This design was run with modified .lib files in place of the original ASAP7 PDK's. Gate delays, capacitances and power were changed (see the excerpt below), so these are not the results of the original ASAP7. The PDK's .lef, .gds and wire RC files are unchanged.

### config.mk
export PLATFORM = asap7
export DESIGN_NAME = pipe_ctrl_v_flat
export DESIGN_NICKNAME = d
export VERILOG_FILES = /design/src/rtl/pipe_ctrl_pkg.sv /design/src/rtl/pipe_ctrl_v_if.sv /design/src/rtl/pipe_reg_v.sv /design/src/rtl/pipe_ctrl_v.sv /design/src/flat_wrapper.sv
export SDC_FILE = /design/constraint.sdc
export NUM_CORES = 1
export LEC_CHECK = 0
export BC_NLDM_LIB_FILES = /design/modified/asap7sc7p5t_AO_RVT_FF_nldm_211120.lib /design/modified/asap7sc7p5t_INVBUF_RVT_FF_nldm_220122.lib /design/modified/asap7sc7p5t_OA_RVT_FF_nldm_211120.lib /design/modified/asap7sc7p5t_SIMPLE_RVT_FF_nldm_211120.lib /design/modified/asap7sc7p5t_SEQ_RVT_FF_nldm_220123.lib
export BUFFER_PORTS_ARGS = -buffer_cell BUFx2_ASAP7_75t_R
export CAP_MARGIN = 15
export CORE_UTILIZATION = 30
export CORNER = BC
export DETAILED_ROUTE_END_ITERATION = 7
export PLACE_DENSITY_LB_ADDON = 0.2
export SYNTH_ARGS = -nofsm -noshare
export SYNTH_HDL_FRONTEND = slang
export SYNTH_SLANG_ARGS = --single-unit
### constraint.sdc
# times in ps, capacitances in fF
create_clock -name clk -period 390 [get_ports clk]
set_clock_uncertainty 10 [all_clocks]
set_input_delay 117 -clock clk [delete_from_list [all_inputs] [get_ports clk]]
set_output_delay 117 -clock clk [all_outputs]
set_load 0.5 [all_outputs]
### src/rtl/pipe_ctrl_pkg.sv
// Shared types for the pipeline valid/advance controller.
package pipe_ctrl_pkg;
  localparam int STAGES_DEF = 4;

  typedef enum logic [1:0] {
    RUN   = 2'd0,
    DRAIN = 2'd1,
    FLUSH = 2'd2
  } state_t;
endpackage

### src/rtl/pipe_ctrl_v_if.sv
// Upstream/downstream handshake plus flush/drain control for pipe_ctrl_v.
interface pipe_ctrl_v_if;
  logic in_valid;
  logic in_ready;
  logic out_valid;
  logic out_ready;
  logic flush_req;
  logic drain_req;
  logic drain_done;

  modport master (
    output in_valid, out_ready, flush_req, drain_req,
    input  in_ready, out_valid, drain_done
  );

  modport slave (
    input  in_valid, out_ready, flush_req, drain_req,
    output in_ready, out_valid, drain_done
  );
endinterface

### src/rtl/pipe_reg_v.sv
// One valid bit of the controlled pipeline; clr wins over d when we is set.
module pipe_reg_v (
  input  logic clk,
  input  logic rst,
  input  logic we,
  input  logic clr,
  input  logic d,
  output logic q
);
  always_ff @(posedge clk) begin
    if (rst)     q <= 1'b0;
    else if (we) q <= clr ? 1'b0 : d;
  end
endmodule

### src/rtl/pipe_ctrl_v.sv
// Bubble-collapsing pipeline controller: per-stage enables/clears, occupancy,
// and a RUN/DRAIN/FLUSH mode FSM.
module pipe_ctrl_v
  import pipe_ctrl_pkg::*;
#(
  parameter int STAGES = STAGES_DEF,
  parameter int CW     = 4
) (
  input  logic              clk,
  input  logic              rst,
  pipe_ctrl_v_if.slave      bus,
  output logic [STAGES-1:0] stage_we,
  output logic [STAGES-1:0] stage_clr,
  output logic [CW-1:0]     occupancy
);
  state_t            state, state_nxt;
  logic [STAGES-1:0] v, en, vin, v_we, v_clr;
  logic              accept, kill, empty, drain_done_c;

  // Advance chain: a stage moves if it is empty or the stage ahead moves.
  always_comb begin
    en[STAGES-1] = !v[STAGES-1] | bus.out_ready;
    for (int k = STAGES-2; k >= 0; k--) en[k] = !v[k] | en[k+1];
  end

  assign bus.in_ready  = (state == RUN) & en[0] & !rst;
  assign bus.out_valid = v[STAGES-1] & !rst;
  assign accept        = bus.in_valid & bus.in_ready;
  assign vin           = {v[STAGES-2:0], accept};
  assign empty         = (v == '0);

  always_comb begin
    stage_we  = en;
    stage_clr = en & ~vin;
    if (rst || state == FLUSH) begin
      stage_we  = '1;
      stage_clr = '1;
    end
  end

  // Valid bits drop already on the edge that samples flush_req, so out_valid
  // is low throughout the FLUSH cycle.
  assign kill  = bus.flush_req & (state != FLUSH);
  assign v_we  = stage_we  | {STAGES{kill}};
  assign v_clr = stage_clr | {STAGES{kill}};

  for (genvar k = 0; k < STAGES; k++) begin : g_vld
    pipe_reg_v u_vld (
      .clk (clk),
      .rst (rst),
      .we  (v_we[k]),
      .clr (v_clr[k]),
      .d   (vin[k]),
      .q   (v[k])
    );
  end

  always_ff @(posedge clk) begin
    if (rst) state <= RUN;
    else     state <= state_nxt;
  end

  always_comb begin
    state_nxt    = state;
    drain_done_c = 1'b0;
    case (state)
      RUN: begin
        if (bus.flush_req)      state_nxt = FLUSH;
        else if (bus.drain_req) state_nxt = DRAIN;
      end
      DRAIN: begin
        if (bus.flush_req) state_nxt = FLUSH;
        else if (empty) begin
          state_nxt    = RUN;
          drain_done_c = 1'b1;
        end
      end
      FLUSH:   state_nxt = RUN;
      default: state_nxt = RUN;
    endcase
  end

  assign bus.drain_done = drain_done_c & !rst;

  always_comb begin
    occupancy = '0;
    for (int k = 0; k < STAGES; k++) occupancy = occupancy + CW'(v[k]);
    if (rst) occupancy = '0;
  end
endmodule

### src/flat_wrapper.sv
// flat-port wrapper written by rule: the top's interface ports become plain ports
module pipe_ctrl_v_flat import pipe_ctrl_pkg::*;
#(
  parameter int STAGES = STAGES_DEF,
  parameter int CW     = 4
)
  (clk, rst, stage_we, stage_clr, occupancy, bus_in_valid, bus_out_ready, bus_flush_req, bus_drain_req, bus_in_ready, bus_out_valid, bus_drain_done);
  pipe_ctrl_v_if bus_i ();
  input  logic clk;
  input  logic rst;
  output logic [STAGES-1:0] stage_we;
  output logic [STAGES-1:0] stage_clr;
  output logic [CW-1:0] occupancy;
  input wire logic [$bits(bus_i.in_valid)-1:0] bus_in_valid;
  input wire logic [$bits(bus_i.out_ready)-1:0] bus_out_ready;
  input wire logic [$bits(bus_i.flush_req)-1:0] bus_flush_req;
  input wire logic [$bits(bus_i.drain_req)-1:0] bus_drain_req;
  output wire logic [$bits(bus_i.in_ready)-1:0] bus_in_ready;
  output wire logic [$bits(bus_i.out_valid)-1:0] bus_out_valid;
  output wire logic [$bits(bus_i.drain_done)-1:0] bus_drain_done;
  assign bus_i.in_valid = bus_in_valid;
  assign bus_i.out_ready = bus_out_ready;
  assign bus_i.flush_req = bus_flush_req;
  assign bus_i.drain_req = bus_drain_req;
  assign bus_in_ready = bus_i.in_ready;
  assign bus_out_valid = bus_i.out_valid;
  assign bus_drain_done = bus_i.drain_done;
  pipe_ctrl_v #(.STAGES(STAGES), .CW(CW)) u_core (.clk(clk), .rst(rst), .bus(bus_i), .stage_we(stage_we), .stage_clr(stage_clr), .occupancy(occupancy));
endmodule
### asap7_excerpts/config.mk
# From asap7/config.mk (excerpt)
# A value set with ?= is a default, which the design's own settings replace.
export DONT_USE_CELLS          = *x1p*_ASAP7* *xp*_ASAP7*
export DONT_USE_CELLS          += SDF* ICG*
export IO_PLACER_H             ?= M4
export IO_PLACER_V             ?= M5
export PLACE_DENSITY ?= 0.60
export MIN_ROUTING_LAYER       ?= M2
export MIN_CLK_ROUTING_LAYER   ?= M4
export MAX_ROUTING_LAYER       ?= M7
### asap7_excerpts/tech.lef
# From asap7/lef/asap7_tech_1x_201209.lef (excerpt)
LAYER M2
  TYPE ROUTING ;
  DIRECTION HORIZONTAL ;
  WIDTH 0.018 ;
  PITCH 0.045 0.036 ;
END M2
LAYER M3
  TYPE ROUTING ;
  DIRECTION VERTICAL ;
  PITCH 0.036 ;
  WIDTH 0.018 ;
END M3
LAYER M4
  TYPE ROUTING ;
  DIRECTION HORIZONTAL ;
  PITCH 0.048 ;
  WIDTH 0.024 ;
END M4
LAYER M5
  TYPE ROUTING ;
  DIRECTION VERTICAL ;
  PITCH 0.048 ;
  WIDTH 0.024 ;
END M5
LAYER M6
  TYPE ROUTING ;
  DIRECTION HORIZONTAL ;
  PITCH 0.064 ;
  WIDTH 0.032 ;
END M6
LAYER M7
  TYPE ROUTING ;
  DIRECTION VERTICAL ;
  PITCH 0.064 ;
  WIDTH 0.032 ;
  TYPE ROUTING ;
  DIRECTION VERTICAL ;
END M7
# From asap7/lef/asap7sc7p5t_28_R_1x_220121a.lef (excerpt)
SITE asap7sc7p5t
  CLASS CORE ;
  SIZE 0.054 BY 0.270 ;
END asap7sc7p5t
### asap7_excerpts/setRC.tcl
# From asap7/setRC.tcl (excerpt)
# Resistance in kohm and capacitance in fF, per um of wire. Final timing uses extracted values instead.
set_layer_rc -layer M2 -resistance 4.62311E-02 -capacitance 1.84542E-01
set_layer_rc -layer M3 -resistance 3.63251E-02 -capacitance 1.53955E-01
set_layer_rc -layer M4 -resistance 2.03083E-02 -capacitance 1.89434E-01
set_layer_rc -layer M5 -resistance 1.93005E-02 -capacitance 1.71593E-01
set_layer_rc -layer M6 -resistance 1.18619E-02 -capacitance 1.76146E-01
set_layer_rc -layer M7 -resistance 1.25311E-02 -capacitance 1.47030E-01
set_wire_rc -signal -resistance 3.23151E-02 -capacitance 1.73323E-01
set_wire_rc -clock -resistance 5.13971E-02 -capacitance 1.44549E-01
### asap7_excerpts/modified/cells.lib
/* Modified .lib (not the original ASAP7 values) */
/* Excerpt of the modified library that the flow read. It holds, for a selection of cell families,
   the type with the most instances after synthesis of the first run. It also covers part of the
   worst setup path after synthesis of the first run. Some of that path's arcs have their delay
   table, with only the index points near the path's slews and loads. Where several tables fit an
   arc's edges, the slowest sets its delay; tables that set no delay on this path are left out.
   Further tables are examples, with their first few index points only. Units and nominal
   conditions, the same in each file, are given once. Other cells, attributes and tables are
   omitted. */
/* /design/modified/asap7sc7p5t_AO_RVT_FF_nldm_211120.lib (modified) */
library (asap7sc7p5t_AO_RVT_FF_nldm_211120) {
  delay_model : table_lookup;
  capacitive_load_unit (1,ff);
  leakage_power_unit : "1pW";
  time_unit : "1ps";
  voltage_unit : "1V";
  input_threshold_pct_fall : 50;
  input_threshold_pct_rise : 50;
  nom_voltage : 0.77;
  output_threshold_pct_fall : 50;
  output_threshold_pct_rise : 50;
  slew_lower_threshold_pct_fall : 10;
  slew_lower_threshold_pct_rise : 10;
  slew_upper_threshold_pct_fall : 90;
  slew_upper_threshold_pct_rise : 90;
  lu_table_template (delay_template_7x7_x1) {
    variable_1 : input_net_transition;
    variable_2 : total_output_net_capacitance;
  }
  power_lut_template (power_template_7x7_x1) {
    variable_1 : input_transition_time;
    variable_2 : total_output_net_capacitance;
  }
  cell (AO21x1_ASAP7_75t_R) {
    area : 0.08748;
    leakage_power () {
      value : 104.979;
    }
    pin (Y) {
      direction : output;
      function : "(A1 * A2) + (B)";
      max_capacitance : 46.08;
      internal_power () {
        related_pin : "B";
        when : "(!A1 * !A2)";
        rise_power (power_template_7x7_x1) {
          index_1 ("5, 10");
          index_2 ("0.72, 1.44");
          values ( \
            "0.133282, 0.139553", \
            "0.126883, 0.132042" \
          );
        }
      }
    }
    pin (A1) {
      direction : input;
      capacitance : 0.489806;
    }
    pin (A2) {
      direction : input;
      capacitance : 0.500997;
    }
    pin (B) {
      direction : input;
      capacitance : 0.501226;
    }
  }
  cell (AOI211x1_ASAP7_75t_R) {
    area : 0.17496;
    pin (Y) {
      direction : output;
      function : "(!A1 * !B * !C) + (!A2 * !B * !C)";
      max_capacitance : 46.08;
      timing () {
        related_pin : "C";
        timing_sense : negative_unate;
        timing_type : combinational;
        when : "(!A1 * A2 * !B)";
        cell_rise (delay_template_7x7_x1) {
          index_1 ("20, 40");
          index_2 ("0.72, 1.44, 2.88, 5.76");
          values ( \
            "17.1032, 21.6416, 29.3111, 44.3713", \
            "21.5527, 27.2953, 36.9085, 52.7378" \
          );
        }
      }
    }
    pin (A1) {
      direction : input;
      capacitance : 0.723458;
    }
    pin (A2) {
      direction : input;
      capacitance : 0.78763;
    }
    pin (B) {
      direction : input;
      capacitance : 0.770308;
    }
    pin (C) {
      direction : input;
      capacitance : 0.837147;
    }
  }
}
/* /design/modified/asap7sc7p5t_INVBUF_RVT_FF_nldm_220122.lib (modified) */
library (asap7sc7p5t_INVBUF_RVT_FF_nldm_211120) {
  lu_table_template (delay_template_7x7_x1) {
    variable_1 : input_net_transition;
    variable_2 : total_output_net_capacitance;
  }
  power_lut_template (power_template_7x7_x1) {
    variable_1 : input_transition_time;
    variable_2 : total_output_net_capacitance;
  }
  cell (BUFx2_ASAP7_75t_R) {
    area : 0.0729;
    leakage_power () {
      value : 119.161;
    }
    pin (Y) {
      direction : output;
      function : "A";
      max_capacitance : 92.16;
      timing () {
        related_pin : "A";
        timing_sense : positive_unate;
        timing_type : combinational;
        cell_fall (delay_template_7x7_x1) {
          index_1 ("5, 10");
          index_2 ("2.88, 5.76");
          values ( \
            "19.5069, 24.2762", \
            "21.5564, 26.2891" \
          );
        }
      }
      internal_power () {
        related_pin : "A";
        rise_power (power_template_7x7_x1) {
          index_1 ("5, 10");
          index_2 ("1.44, 2.88, 5.76");
          values ( \
            "0.297405, 0.310977, 0.325383", \
            "0.288503, 0.300321, 0.314035" \
          );
        }
      }
    }
    pin (A) {
      direction : input;
      capacitance : 0.444322;
    }
  }
  cell (INVx1_ASAP7_75t_R) {
    area : 0.04374;
    leakage_power () {
      value : 23.8098;
    }
    pin (Y) {
      direction : output;
      function : "!A";
      max_capacitance : 46.08;
      timing () {
        related_pin : "A";
        timing_sense : negative_unate;
        timing_type : combinational;
        cell_rise (delay_template_7x7_x1) {
          index_1 ("5, 10, 20");
          index_2 ("0.72, 1.44, 2.88");
          values ( \
            "7.10432, 9.80565, 15.0953", \
            "9.12604, 12.1059, 17.3717", \
            "11.9871, 15.9453, 22.1825" \
          );
        }
      }
    }
    pin (A) {
      direction : input;
      capacitance : 0.574321;
    }
  }
}
/* /design/modified/asap7sc7p5t_OA_RVT_FF_nldm_211120.lib (modified) */
library (asap7sc7p5t_OA_RVT_FF_nldm_211120) {
  lu_table_template (delay_template_7x7_x1) {
    variable_1 : input_net_transition;
    variable_2 : total_output_net_capacitance;
  }
  cell (OA211x2_ASAP7_75t_R) {
    area : 0.11664;
    leakage_power () {
      value : 117.561;
    }
    pin (Y) {
      direction : output;
      function : "(A1 * B * C) + (A2 * B * C)";
      max_capacitance : 92.16;
      timing () {
        related_pin : "A1";
        timing_sense : positive_unate;
        timing_type : combinational;
        cell_rise (delay_template_7x7_x1) {
          index_1 ("5, 10, 20");
          index_2 ("1.44, 2.88, 5.76");
          values ( \
            "29.2321, 33.5877, 40.7815", \
            "31.3758, 35.5869, 42.8153", \
            "35.5033, 39.8166, 47.0178" \
          );
        }
      }
    }
    pin (A1) {
      direction : input;
      capacitance : 0.476226;
    }
    pin (A2) {
      direction : input;
      capacitance : 0.501969;
    }
    pin (B) {
      direction : input;
      capacitance : 0.384575;
    }
    pin (C) {
      direction : input;
      capacitance : 0.39359;
    }
  }
}
/* /design/modified/asap7sc7p5t_SIMPLE_RVT_FF_nldm_211120.lib (modified) */
library (asap7sc7p5t_SIMPLE_RVT_FF_nldm_250407) {
  lu_table_template (delay_template_7x7) {
    variable_1 : input_net_transition;
    variable_2 : total_output_net_capacitance;
  }
  cell (AND3x1_ASAP7_75t_R) {
    area : 0.08748;
    cell_leakage_power : 53.5203;
    leakage_power () {
      value : 53.5203;
    }
    pin (Y) {
      direction : output;
      function : "(A * B * C)";
      max_capacitance : 46.08;
      timing () {
        related_pin : "A";
        timing_sense : positive_unate;
        timing_type : combinational;
        cell_rise (delay_template_7x7) {
          index_1 ("5, 10");
          index_2 ("0.72, 1.44, 2.88");
          values ( \
            "18.4396, 21.4365, 26.5538", \
            "19.9096, 22.8898, 27.9993" \
          );
        }
      }
    }
    pin (A) {
      direction : input;
      capacitance : 0.561857;
    }
    pin (B) {
      direction : input;
      capacitance : 0.526704;
    }
    pin (C) {
      direction : input;
      capacitance : 0.555059;
    }
  }
  cell (FAx1_ASAP7_75t_R) {
    area : 0.20412;
    cell_leakage_power : 113.435;
    leakage_power () {
      value : 113.435;
    }
    pin (CON) {
      direction : output;
      function : "(!A * !B) + (!A * !CI) + (!B * !CI)";
      max_capacitance : 46.08;
      timing () {
        related_pin : "A";
        timing_sense : negative_unate;
        timing_type : combinational;
        cell_rise (delay_template_7x7) {
          index_1 ("5, 10, 20");
          index_2 ("0.72, 1.44");
          values ( \
            "15.1698, 19.2521", \
            "16.6324, 20.7284", \
            "19.308, 23.4038" \
          );
        }
      }
    }
    pin (SN) {
      direction : output;
      function : "(A * B * !CI) + (A * !B * CI) + (!A * B * CI) + (!A * !B * !CI)";
      max_capacitance : 46.08;
    }
    pin (A) {
      direction : input;
      capacitance : 1.47116;
    }
    pin (B) {
      direction : input;
      capacitance : 1.61423;
    }
    pin (CI) {
      direction : input;
      capacitance : 1.18893;
    }
  }
  cell (NAND2x1_ASAP7_75t_R) {
    area : 0.08748;
    cell_leakage_power : 59.1485;
    leakage_power () {
      value : 59.1485;
    }
    pin (Y) {
      direction : output;
      function : "(!A) + (!B)";
      max_capacitance : 46.08;
      timing () {
        related_pin : "A";
        timing_sense : negative_unate;
        timing_type : combinational;
        cell_rise (delay_template_7x7) {
          index_1 ("5, 10");
          index_2 ("0.72, 1.44");
          values ( \
            "15.2772, 19.2217", \
            "18.5061, 22.4742" \
          );
        }
      }
    }
    pin (A) {
      direction : input;
      capacitance : 0.755286;
    }
    pin (B) {
      direction : input;
      capacitance : 0.756385;
    }
  }
  cell (NOR2x1_ASAP7_75t_R) {
    area : 0.08748;
    cell_leakage_power : 48.6253;
    leakage_power () {
      value : 48.6253;
    }
    pin (Y) {
      direction : output;
      function : "(!A * !B)";
      max_capacitance : 46.08;
      timing () {
        related_pin : "A";
        timing_sense : negative_unate;
        timing_type : combinational;
        cell_fall (delay_template_7x7) {
          index_1 ("10, 20, 40");
          index_2 ("0.72, 1.44, 2.88");
          values ( \
            "9.74578, 11.8181, 15.8017", \
            "12.3838, 15.0107, 19.4165", \
            "15.9408, 19.3979, 25.1236" \
          );
        }
      }
    }
    pin (A) {
      direction : input;
      capacitance : 0.99139;
    }
    pin (B) {
      direction : input;
      capacitance : 1.00481;
    }
  }
  cell (OR3x1_ASAP7_75t_R) {
    area : 0.08748;
    cell_leakage_power : 106.298;
    leakage_power () {
      value : 106.298;
    }
    pin (Y) {
      direction : output;
      function : "(A) + (B) + (C)";
      max_capacitance : 46.08;
      timing () {
        related_pin : "B";
        timing_sense : positive_unate;
        timing_type : combinational;
        cell_fall (delay_template_7x7) {
          index_1 ("10, 20");
          index_2 ("0.72, 1.44, 2.88");
          values ( \
            "38.5221, 43.3819, 51.4628", \
            "42.7021, 47.5579, 55.6561" \
          );
        }
      }
    }
    pin (A) {
      direction : input;
      capacitance : 0.634084;
    }
    pin (B) {
      direction : input;
      capacitance : 0.594791;
    }
    pin (C) {
      direction : input;
      capacitance : 0.62688;
    }
  }
  cell (TIELOx1_ASAP7_75t_R) {
    area : 0.04374;
    cell_leakage_power : 1.01739;
    leakage_power () {
      value : 1.01739;
    }
    pin (L) {
      direction : output;
      function : "0";
    }
  }
  cell (XNOR2x2_ASAP7_75t_R) {
    area : 0.16038;
    cell_leakage_power : 169.802;
    leakage_power () {
      value : 169.802;
    }
    pin (Y) {
      direction : output;
      function : "(A * B) + (!A * !B)";
      max_capacitance : 92.16;
      timing () {
        related_pin : "A";
        timing_sense : non_unate;
        timing_type : combinational;
        cell_rise (delay_template_7x7) {
          index_1 ("5, 10");
          index_2 ("1.44, 2.88");
          values ( \
            "32.3471, 35.8842", \
            "34.1495, 37.6951" \
          );
        }
      }
    }
    pin (A) {
      direction : input;
      capacitance : 1.00648;
    }
    pin (B) {
      direction : input;
      capacitance : 0.943336;
    }
  }
}
/* /design/modified/asap7sc7p5t_SEQ_RVT_FF_nldm_220123.lib (modified) */
library (asap7sc7p5t_SEQ_RVT_FF_nldm_220123) {
  lu_table_template (delay_template_7x7) {
    variable_1 : input_net_transition;
    variable_2 : total_output_net_capacitance;
  }
  power_lut_template (passive_power_template_7x1) {
    variable_1 : input_transition_time;
  }
  cell (DFFHQNx1_ASAP7_75t_R) {
    area : 0.2916;
    leakage_power () {
      value : 185.359;
    }
    pin (QN) {
      direction : output;
      function : "IQN";
      max_capacitance : 46.08;
      timing () {
        related_pin : "CLK";
        timing_sense : non_unate;
        timing_type : rising_edge;
        cell_rise (delay_template_7x7) {
          index_1 ("5, 10");
          index_2 ("0.72, 1.44");
          values ( \
            "57.7209, 63.4174", \
            "60.4105, 66.039" \
          );
        }
      }
    }
    pin (CLK) {
      direction : input;
      capacitance : 0.417608;
      internal_power () {
        when : "(!D * !QN)";
        fall_power (passive_power_template_7x1) {
          index_1 ("5, 10, 20");
          values ( \
            "0.948919, 0.94126, 0.934443" \
          );
        }
      }
    }
    pin (D) {
      direction : input;
      capacitance : 0.49708;
    }
    ff (IQN,IQNN) {
      clocked_on : "CLK";
      next_state : "!D";
    }
  }
}
# results with the modified .lib
### The excerpt's cells in the synthesized netlist of the first run

Cells by type
* DFFHQNx1: count 6, area 1.750 µm²
* INVx1: count 6, area 0.262 µm²
* AO21x1: count 5, area 0.437 µm²
* BUFx2: count 5, area 0.364 µm²
* OR3x1: count 4, area 0.350 µm²
* AOI211x1: count 3, area 0.525 µm²
* AND3x1: count 3, area 0.262 µm²
* NOR2x1: count 3, area 0.262 µm²
* OA211x2: count 2, area 0.233 µm²
* FAx1: count 1, area 0.204 µm²
* XNOR2x2: count 1, area 0.160 µm²
* NAND2x1: count 1, area 0.087 µm²
* TIELOx1: count 1, area 0.044 µm²
* other types (13): count 16, area 1.764 µm²
* total: count 57, area 6.707 µm²

### Worst setup path after synthesis of the first run, arc by arc

OpenSTA, ideal clock, no wires.

* kind: input-to-output
* input arrival: 117.0 ps

Arcs
* BUFx2: pins A->Y, edges fall->fall, slew at the input 0.0 ps, fanout 7, load capacitance 4.67 fF, arc delay 20.4 ps, arrival at the output 137.4 ps
* OR3x1: pins B->Y, edges fall->fall, slew at the input 18.3 ps, fanout 2, load capacitance 1.34 fF, arc delay 46.2 ps, arrival at the output 183.6 ps
* AOI211x1: pins C->Y, edges fall->rise, slew at the input 22.2 ps, fanout 3, load capacitance 2.00 fF, arc delay 25.4 ps, arrival at the output 209.0 ps
* NOR2x1: pins A->Y, edges rise->fall, slew at the input 37.0 ps, fanout 1, load capacitance 0.50 fF, arc delay 14.4 ps, arrival at the output 223.4 ps

* arrival: 223.4 ps
* required time: 263.0 ps
* slack: 39.6 ps

# results with the modified .lib
==> results of run 1 <==
[state kept, by name, summed over array words and instances (netlist names)]
signal	cells
u_core.g_vld.u_vld.q	4
u_core.state	2
[report_power, final]
part | switching (mW) | internal [mW]
Combinational | 0.00379 | 0.00558
Sequential | 0.000717 | 0.0311
Clock | 0.00684 | 0.0134
[synthesized netlist by cell type]
master	number
NOR2x1	3
OAI21x1	1
AOI21x1	1
AND4x2	2
NAND2x1	1
TIELOx1	1
AND3x1	3
OR4x1	1
AND5x1	1
BUFx3	2
AO221x1	1
DFFHQNx1	6
INVx1	6
BUFx2	5
FAx1	1
OA211x2	2
BUFx6f	1
OR3x4	1
AO21x1	5
OR5x1	1
OR3x1	4
AND2x2	1
AOI211x1	3
OR2x2	2
XNOR2x2	1
OR3x2	1
[critical path, delay by kind of cell]
kind,cells,cell delay [ps]
simple gates,3,106
buf+inv,2,36
[final cells by class]
type	count	area share, %
clock buffer	3	2.318
inverter	6	2.782
multi-input combinational	36	42.04
sequential	6	18.70
tap	34	10.51
tie	1	0.4637
timing repair buffer	28	23.18
[metal layers]
metal	GRT usage [%]	up-vias
M2	8.933	285
M5	3.682	0
M4	2.041	14
M1	-	240
M7	0	-
M6	0	0
M3	7.253	25
[kinds of logic after synthesis]
family | count (synthesis)
adder cells (fa/ha/maj) | 1
AO/OA/AOI/OAI | 13
XOR/XNOR | 1
AND/OR/NAND/NOR | 21
flip-flops | 6
other | 1
buffers and inverters | 14
[per-stage QoR]
| step | hold WS, ps | worst slack, ps | instances | util [%] | area (sq um) |
|---|---|---|---|---|---|
| after floorplan | 54.34 | 39.65 | 57 | - | 6.707 |
| after global placement | 59.20 | 3.076 | 108 | 41.38 | 8.923 |
| after detailed placement | 59.53 | 3.595 | 108 | 41.38 | 8.923 |
| after CTS | 60.30 | 0.8345 | 112 | 42.87 | 9.244 |
| after global routing | 63.43 | -4.863 | 114 | 43.75 | 9.433 |
| final | 60.50 | 3.287 | 114 | 43.75 | 9.433 |
[how the worst min path moves through the flow]
stage | to | slack, ps | depth (start not counted)
2_1_floorplan | u_core.state[1] | 54 | 1
3_3_place_gp | u_core.state[1] | 59 | 1
3_5_place_dp | u_core.state[1] | 60 | 1
4_1_cts | u_core.state[1] | 60 | 1
5_1_grt | u_core.state[1] | 63 | 1
6_report | u_core.state[1] | 60 | 1
[timing repair]
item | 4_1_cts | 5_1_grt
gates cloned | 0 | 0
endpoints found under the setup margin | 2 | 3
pin swaps | 4 | 3
resized for setup | 1 | 1
setup buffers | 1 | 2
==> metrics, run 1 <==
Least-Margin Pin Slew slightly below 70 ps; largest net degree at the start of global routing 10; syn_area_per_cell 0.1177 sq um; fin crit period between 300 and 400 ps; DRT M2 WL 55 um; htree depth 1; vias in the first global route roughly 580; max incr delay on CP between 60 and 70 ps; share of cells above drive strength 1 ~53%; area share of and/or/nand/nor cells after synthesis approximately 30%; GRT overflow 0; clock sinks 6; Synth top area share 26.09%; hold_sp u_core.state[1]; first-pass detailed-route iteration total 3; Ys Warns 1; Diodes inserted 0; core area ~22 sq um; Pwr Density about 6500 nW/um^2; Worst R2R Start u_core.g_vld[2].u_vld.q; Die Y about 6.7 um; Area growth, synth to finish 40.65%; FF/Latch Area 1.764 sq um; CP Capture Point stage_clr[0]; Vias 564; Root Driver BUFx2; leading cell type in the layout, fill and taps excluded BUFx2; leading cell types in the layout, fill and taps excluded 21 x BUFx2, 10 x BUFx3, 6 x INVx1; worst-path fanout max 5; critical path launch point bus_out_ready; Arr. time, crit path 260 ps; # fillers 128; drt wl/cell approximately 1.2 um; first-pass GRT wire length between 200 and 250 um; Slew Viols, Final 0; cell breakdown of the critical path BUFx2 > OR5x1 > AND5x1 > NOR2x1 > BUFx2; Post-Syn Nets 64; Die X 6.728 um; All-Layer GR Usage between 4 and 5%; M4 wire length 12 um; CTS tree built; I/O Pins 21; Layout Nets 89; worst vdd ir approximately 1.6 mV; unrepaired setup endpoints after global routing yes; DR iter-0 viols 10; register area share after synthesis between 20% and 30%; Max-Cap Viols 0; Rows 17; register bit total from synthesis 6; Worst Setup Start Kind input pin; Compound-Gate Fraction of Synth Area 23.48%; Fin Setup TNS 0 ps; Clock Path Buffers 2; flop2flop setup slack 144 ps; Req. time, crit path 263 ps; leakage a little over 8 nW; Hold Fails Final Rpt 0; number of port buffers 19; Clock transition at path regs 11 ps; Initial Util a little under a third; CP endpoint kind output pin; Setup CP Type in2out; DR top layer M5; area of the multi-input gates between 3 and 4 sq um; XOR/XNOR share of the synthesized area 2.391%; number of CTS-inserted buffers 3; top post-synthesis cells by area DFFHQNx1 26%, AOI211x1 7.8%, AO21x1 6.5%; Slowest cell on crit path OR5x1; Residual DRC 0; status finished clean; drt total wl around 140 um; Crit path top cell by count BUFx2; GP Congestion about 0.47; Syn Inst Count 57; largest family of logic cells by synthesized area simple AND/OR/NAND/NOR gates; Final HPWL DP around 110 um; DR vias/cell approximately 4.9; fin crit share roughly 100%; Unique masters post-synth 26; adder-cell share of the synthesized area a little over 3%; hold_buf cts 0; Tot Pwr 0.06144 mW; area leader, netlist DFFHQNx1; r2r endpoint u_core.g_vld[0].u_vld.q; Final ANT Viol Nets 0; Reg2Reg Depth 3; final setup violation count 0; M3 routed WL about 60 um; Max Fclk 2586 MHz; cell area after synthesis 6.707 sq um; die area ~45 sq um; Clock Latency Late Sink 32 ps; worst hold path type reg2reg; worst rel slew slack ~79%
(Power assumes the default switching activity.)
==> run 2: changes to the inputs <==
--- a/config.mk
+++ b/config.mk
@@ -5,6 +5,7 @@
 export SDC_FILE = /design/constraint.sdc
 export NUM_CORES = 1
 export LEC_CHECK = 0
+export ABC_AREA = 1
 export BC_NLDM_LIB_FILES = /design/modified/asap7sc7p5t_AO_RVT_FF_nldm_211120.lib /design/modified/asap7sc7p5t_INVBUF_RVT_FF_nldm_220122.lib /design/modified/asap7sc7p5t_OA_RVT_FF_nldm_211120.lib /design/modified/asap7sc7p5t_SIMPLE_RVT_FF_nldm_211120.lib /design/modified/asap7sc7p5t_SEQ_RVT_FF_nldm_220123.lib
 export BUFFER_PORTS_ARGS = -buffer_cell BUFx2_ASAP7_75t_R
 export CAP_MARGIN = 15
# results with the modified .lib
==> metrics, run 2 <==
largest net degree at the start of global routing 7; Arr. time, crit path approximately 260 ps; Cell Area, Placed approximately 9.5 sq um; area share of and/or/nand/nor cells after synthesis 46.65%; register bit total from synthesis 6; Clk pwr share 31.7%; share of cells above drive strength 1 43.82%; CP bufs+invs 1; placed cells about 120; top post-synthesis cells by area DFFHQNx1 24%, NAND2x1 8.3%, NOR2x1 8.3%; Fin Setup TNS 0 ps; XOR/XNOR share of the synthesized area 0%; Initial Util a little over 30%; cell breakdown of the critical path NAND2x1 > NAND2x1 > FAx1 > AO21x1 > AND3x1 > BUFx3; worst vdd ir roughly 1.7 mV; Least-Margin Pin Slew about 66 ps; Largest Register u_core.g_vld.u_vld.q; Root Driver BUFx2; leakage 7.094 nW; GP Congestion between 0.4 and 0.5; drt total wl roughly 130 um; CP endpoint kind output pin; Comb power frac approximately a fifth; Worst Setup Start Kind flip-flop; FF/Latch Area about 1.7 sq um; drt wl/cell around 1.1 um; fin crit share roughly 98%; Compound-Gate Fraction of Synth Area between 10% and 20%; max reg flops 4; Syn Inst Count between 60 and 70; Rows 18; worst hold path type reg2reg; cell area after synthesis between 7 and 8 sq um; Post-Syn Nets between 70 and 80; Die X between 6 and 7 um; fin crit period around 380 ps; Clock transition at path regs ~11 ps; Internal Power between 0.05 and 0.06 mW; Clock Path Buffers 2; All-Layer GR Usage under 10%; Reg power frac between 40 and 50%; die area roughly 50 sq um; DR iter-0 viols 2; net switching power about 0.013 mW; first-pass GRT wire length approximately 220 um; worst rel slew slack roughly four fifths; Pwr Density 6384 nW/um^2; Diodes inserted 0; pre-CTS setup slack around 15 ps; vias in the first global route 552; Req. time, crit path between 200 and 300 ps; Hold Fails Final Rpt 0; final setup violation count 0; Slew Viols, Final 0; Max-Cap Viols 0; worst-path fanout max 4; I/O Pins 21; status finished clean; Crit path top cell by count NAND2x1; Slowest cell on crit path DFFHQNx1; Synth Flop Type DFFHQNx1; final instance area approximately 10 sq um; max incr delay on CP 75 ps; Unique masters post-synth 24; final core occ a little over two fifths; Net Sw Frac approximately a fifth; Final HPWL DP around 120 um; largest family of logic cells by synthesized area simple AND/OR/NAND/NOR gates; DR vias/cell roughly 4.6; adder-cell share of the synthesized area roughly 2.8%; Vias 577; leading cell type in the layout, fill and taps excluded BUFx2; CTS tree built; Async SR Flop Fraction 0%; Max Fclk roughly 2600 MHz; Residual DRC 0; first-pass detailed-route iteration total 2; Top Registers u_core.g_vld.u_vld.q: 4 flops, u_core.state: 2 flops; Layout Nets a little under 100; number of port buffers 19; htree depth 1; core area 23.88 sq um; Clock Latency Late Sink about 32 ps; Setup CP Type reg2out; Die Y ~7 um; syn_area_per_cell about 0.11 sq um; register area share after synthesis 23.62%; leading cell types in the layout, fill and taps excluded 21 x BUFx2, 12 x INVx1, 7 x NOR2x1, 7 x NAND2x1; Worst Hold Margin roughly 73 ps; Synth top area share between 20% and 30%; Ys Warns 1; clock sinks 6; area of the multi-input gates ~4.5 sq um; Setup WS post-layout around 6.9 ps; Area growth, synth to finish 35.62%; fin cells between 100 and 150; # fillers 127; top-count cell post-synth INVx1; Final ANT Viol Nets 0; Tot Pwr roughly 0.064 mW; area leader, netlist DFFHQNx1; number of CTS-inserted buffers 3; synth cell count leaders 12 x INVx1, 7 x NAND2x1, 7 x NOR2x1; CP top delay family simple AND/OR/NAND/NOR gates; GRT overflow 0
==> run 2: cell types whose count changed after synthesis, moves of 2 or more <==
| cell | change |
|---|---|
| AND3x1 | +3 |
| AND4x2 | -2 |
| AO21x1 | -2 |
| AOI211x1 | -3 |
| BUFx2 | -3 |
| INVx1 | +6 |
| NAND2x1 | +6 |
| NOR2x1 | +4 |
| NOR2x2 | +4 |
| NOR3x1 | +2 |
| OA211x2 | -2 |
| OR3x1 | -4 |
==> run 2: logic make-up after synthesis <==
logic type | after synthesis
flip-flops | 6
AND/OR/NAND/NOR | 32
adder cells (fa/ha/maj) | 1
other | 1
buffers and inverters | 19
AO/OA/AOI/OAI | 8
==> run 2: repair_timing <==
action,in CTS,in global routing
hold endpoints to repair,0,0
hold buffers,0,0
resized for setup,0,1
setup buffers,0,3
endpoints found under the setup margin,0,1
==> run 2: final timing paths <==
path                                 from                 endpoint  slack (ps)  depth (start not counted)
setup reg to reg          u_core.state[1]  u_core.g_vld[0].u_vld.q         175                          6
hold / removal            u_core.state[1]          u_core.state[1]          73                          1
setup / recovery  u_core.g_vld[1].u_vld.q             occupancy[1]           7                          6
hold reg to reg           u_core.state[1]          u_core.state[1]          73                          1
==> run 2: area by class of cell <==
type / count / area share [%]
Timing Repair Buffer: 23 / 17.42
Multi-Input combinational cell: 41 / 44.70
Inverter: 15 / 7.402
Clock buffer: 3 / 2.177
Tie cell: 1 / 0.4354
Sequential cell: 6 / 17.42
Tap cell: 36 / 10.45
==> run 2: power groups by stage <==
stage	Clock, mW	Sequential, mW	Combinational [mW]
floorplan	0	0.0327	0.00965
global placement	0	0.0328	0.0117
detailed placement	0	0.0328	0.0117
CTS	0.0204	0.0319	0.0117
global route	0.0212	0.0319	0.0125
finish	0.0203	0.0319	0.0119
==> run 2: routing by layer <==
layer  track usage [%]  wire [um]  vias to the layer above
M2               7.458         52                      284
M6                   0          0                        0
M5               2.261         10                        0
M4               1.276         10                       17
M7                   0          0                        -
M3               6.037         60                       36
M1                   -          -                      240
==> run 3: changes to the inputs <==
--- a/config.mk
+++ b/config.mk
@@ -15,4 +15,6 @@
 export PLACE_DENSITY_LB_ADDON = 0.2
 export SYNTH_ARGS = -nofsm -noshare
 export SYNTH_HDL_FRONTEND = slang
+export SYNTH_HIERARCHICAL = 1
+export SYNTH_MINIMUM_KEEP_SIZE = 0
 export SYNTH_SLANG_ARGS = --single-unit
# results with the modified .lib
==> metrics, run 3 <==
final setup violation count 0; final core occ a little over two fifths; fin crit share a little over nine tenths; leading cell types in the layout, fill and taps excluded 27 x INVx1, 21 x BUFx2, 13 x BUFx3; share of cells above drive strength 1 between 30% and 40%; drt total wl 195 um; Unique masters post-synth 23; synth cell count leaders 28 x INVx1, 11 x NOR2x1, 10 x AND3x1; Clock transition at path regs ~11 ps; Pwr Density a little under 5000 nW/um^2; drt wl/cell between 1 and 1.5 um; top-count cell post-synth INVx1; Root Driver BUFx2; GRT overflow 0; core area 30.62 sq um; Vias 798; first-pass GRT wire length approximately 330 um; register bit total from synthesis 6; # fillers approximately 180; Clock Latency Late Sink between 30 and 40 ps; grt M3 use 8.466%; Ys Warns 37; DR iter-0 viols 2; Async SR Flop Fraction 0%; I/O Pins 21; GRT busiest layer M2; largest net degree at the start of global routing 10; CP endpoint kind output pin; Max Fclk 2594 MHz; Final HPWL DP ~170 um; vias in the first global route 840; Die X slightly below 8 um; DR vias/cell 4.667; CTS tree built; leakage between 10 and 15 nW; status finished clean; DRT M2 WL 78 um; Top Registers u_core/g_vld.u_vld/q: 4 flops, u_core/state: 2 flops; Diodes inserted 0; Rows 20; worst rel slew slack about four fifths; Setup CP Type reg2out; area leader, netlist DFFHQNx1; Arr. time, crit path between 200 and 300 ps; die area 59.97 sq um; max reg flops 4; M4 Use GR between 2 and 2.5%; Fin Setup TNS 0 ps; Hold Fails Final Rpt 0; Final ANT Viol Nets 0; Die Y between 7 and 8 um; unrepaired setup endpoints after global routing yes; top post-synthesis cells by area DFFHQNx1 18%, INVx1 12%, NOR2x1 9.7%; Synth Flop Type DFFHQNx1; Area growth, synth to finish 33.72%; M2 Use GR under 10%; Residual DRC 0; M3 routed WL 89 um; Worst Setup Start Kind flip-flop; clock sinks 6; syn_area_per_cell 0.09802 sq um; Slew Viols, Final 0; Post-Syn Nets between 100 and 150; fin crit period 385.6 ps; number of CTS-inserted buffers 3; register area share after synthesis about 18%; Clock Path Buffers 2; cell area after synthesis about 10 sq um; All-Layer GR Usage under 10%; number of port buffers 19; first-pass detailed-route iteration total 2; worst vdd ir about 1.7 mV; leading cell type in the layout, fill and taps excluded INVx1; Initial Util 32.33%; M4 wire length ~20 um; worst hold path type reg2reg; Largest Register u_core/g_vld.u_vld/q; worst-path fanout max 2; Layout Nets 140; Least-Margin Pin Slew roughly 61 ps; Req. time, crit path between 200 and 300 ps; Syn Inst Count between 100 and 150; Synth top area share between 10% and 20%; GP Congestion approximately 0.47; htree depth 1; Max-Cap Viols 0
-- run 3: cell count changes in the layout (fill, tap and decap cells not counted), sizes merged, moves of 3 or more --
cell / before / now
AOI21: 2 / 8
INV: 15 / 35
BUF: 26 / 34
AND3: 6 / 11
AND2: 3 / 6
OAI21: 2 / 6
-- run 3: routing by layer --
metal | part of all wire [%] | vias to the layer above
M7 | 0 | -
M6 | 0 | 0
M5 | 3.6 | 0
M4 | 10 | 10
M3 | 46 | 34
M2 | 40 | 402
M1 | - | 352
-- run 3: through the flow --
stage	area (sq um)	worst slack, ps	hold WS, ps	power [mW]	instances
after floorplan	9.900	33.18	53.02	0.03994	101
after global placement	12.47	21.63	58.57	0.04419	162
after detailed placement	12.47	21.00	58.22	0.04422	162
after CTS	13.05	-0.4046	58.96	0.06447	169
after global routing	13.24	-3.996	62.01	0.06602	171
final	13.24	4.449	58.58	0.06423	171
-- run 3: final cells by class --
cell class	count	area [sq um]	share of cell area (%)
Tie cell	1	0.04374	0.3304
Timing Repair Buffer	31	2.449	18.50
Sequential cell	6	1.750	13.22
Clock buffer	3	0.2187	1.652
Tap cell	40	1.166	8.811
Inverter	35	1.852	13.99
Multi-Input combinational cell	55	5.759	43.50
-- run 3: where the power goes --
part / internal (mW) / switching [mW] / total [mW] / leakage, nW
logic: 0.00638 / 0.00579 / 0.0122 / 8.69
registers: 0.0308 / 0.000395 / 0.0312 / 1.21
clock network: 0.0134 / 0.00748 / 0.0209 / 0.179
-- run 3: what timing repair did --
action,4_1_cts,5_1_grt
endpoints found under the hold margin,0,0
setup buffers,4,2
pin swaps,3,2
gates resized for setup,1,1
hold buffers,0,0
endpoints found under the setup margin,1,1
-- run 3: critical path: stages (launching register included) --
cell      delay [ps]
DFFHQNx1          70
INVx4             17
INVx6              9
FAx1              38
AND2x2            26
XOR2x2            37
AND2x2            16
BUFx3             14
-- run 3: final timing paths --
path / cells past startpoint / endpoint / startpoint / slack (ps)
setup / recovery: 7 / occupancy[1] / u_core/g_vld[3].u_vld/q / 4
hold / removal: 1 / u_core/state[1] / u_core/state[1] / 59
setup reg to reg: 11 / u_core/g_vld[1].u_vld/q / u_core/g_vld[3].u_vld/q / 134
hold reg to reg: 1 / u_core/state[1] / u_core/state[1] / 59
-- run 3: kinds of logic after synthesis --
| group | count (synthesis) | share of synthesized area [%] |
|---|---|---|
| flops | 6 | 17.67 |
| other cells | 1 | 0.4418 |
| buf+inv | 39 | 23.71 |
| fa+ha+maj | 1 | 2.062 |
| xor+xnor | 1 | 1.620 |
| simple gates | 35 | 33.43 |
| compound gates | 18 | 21.06 |
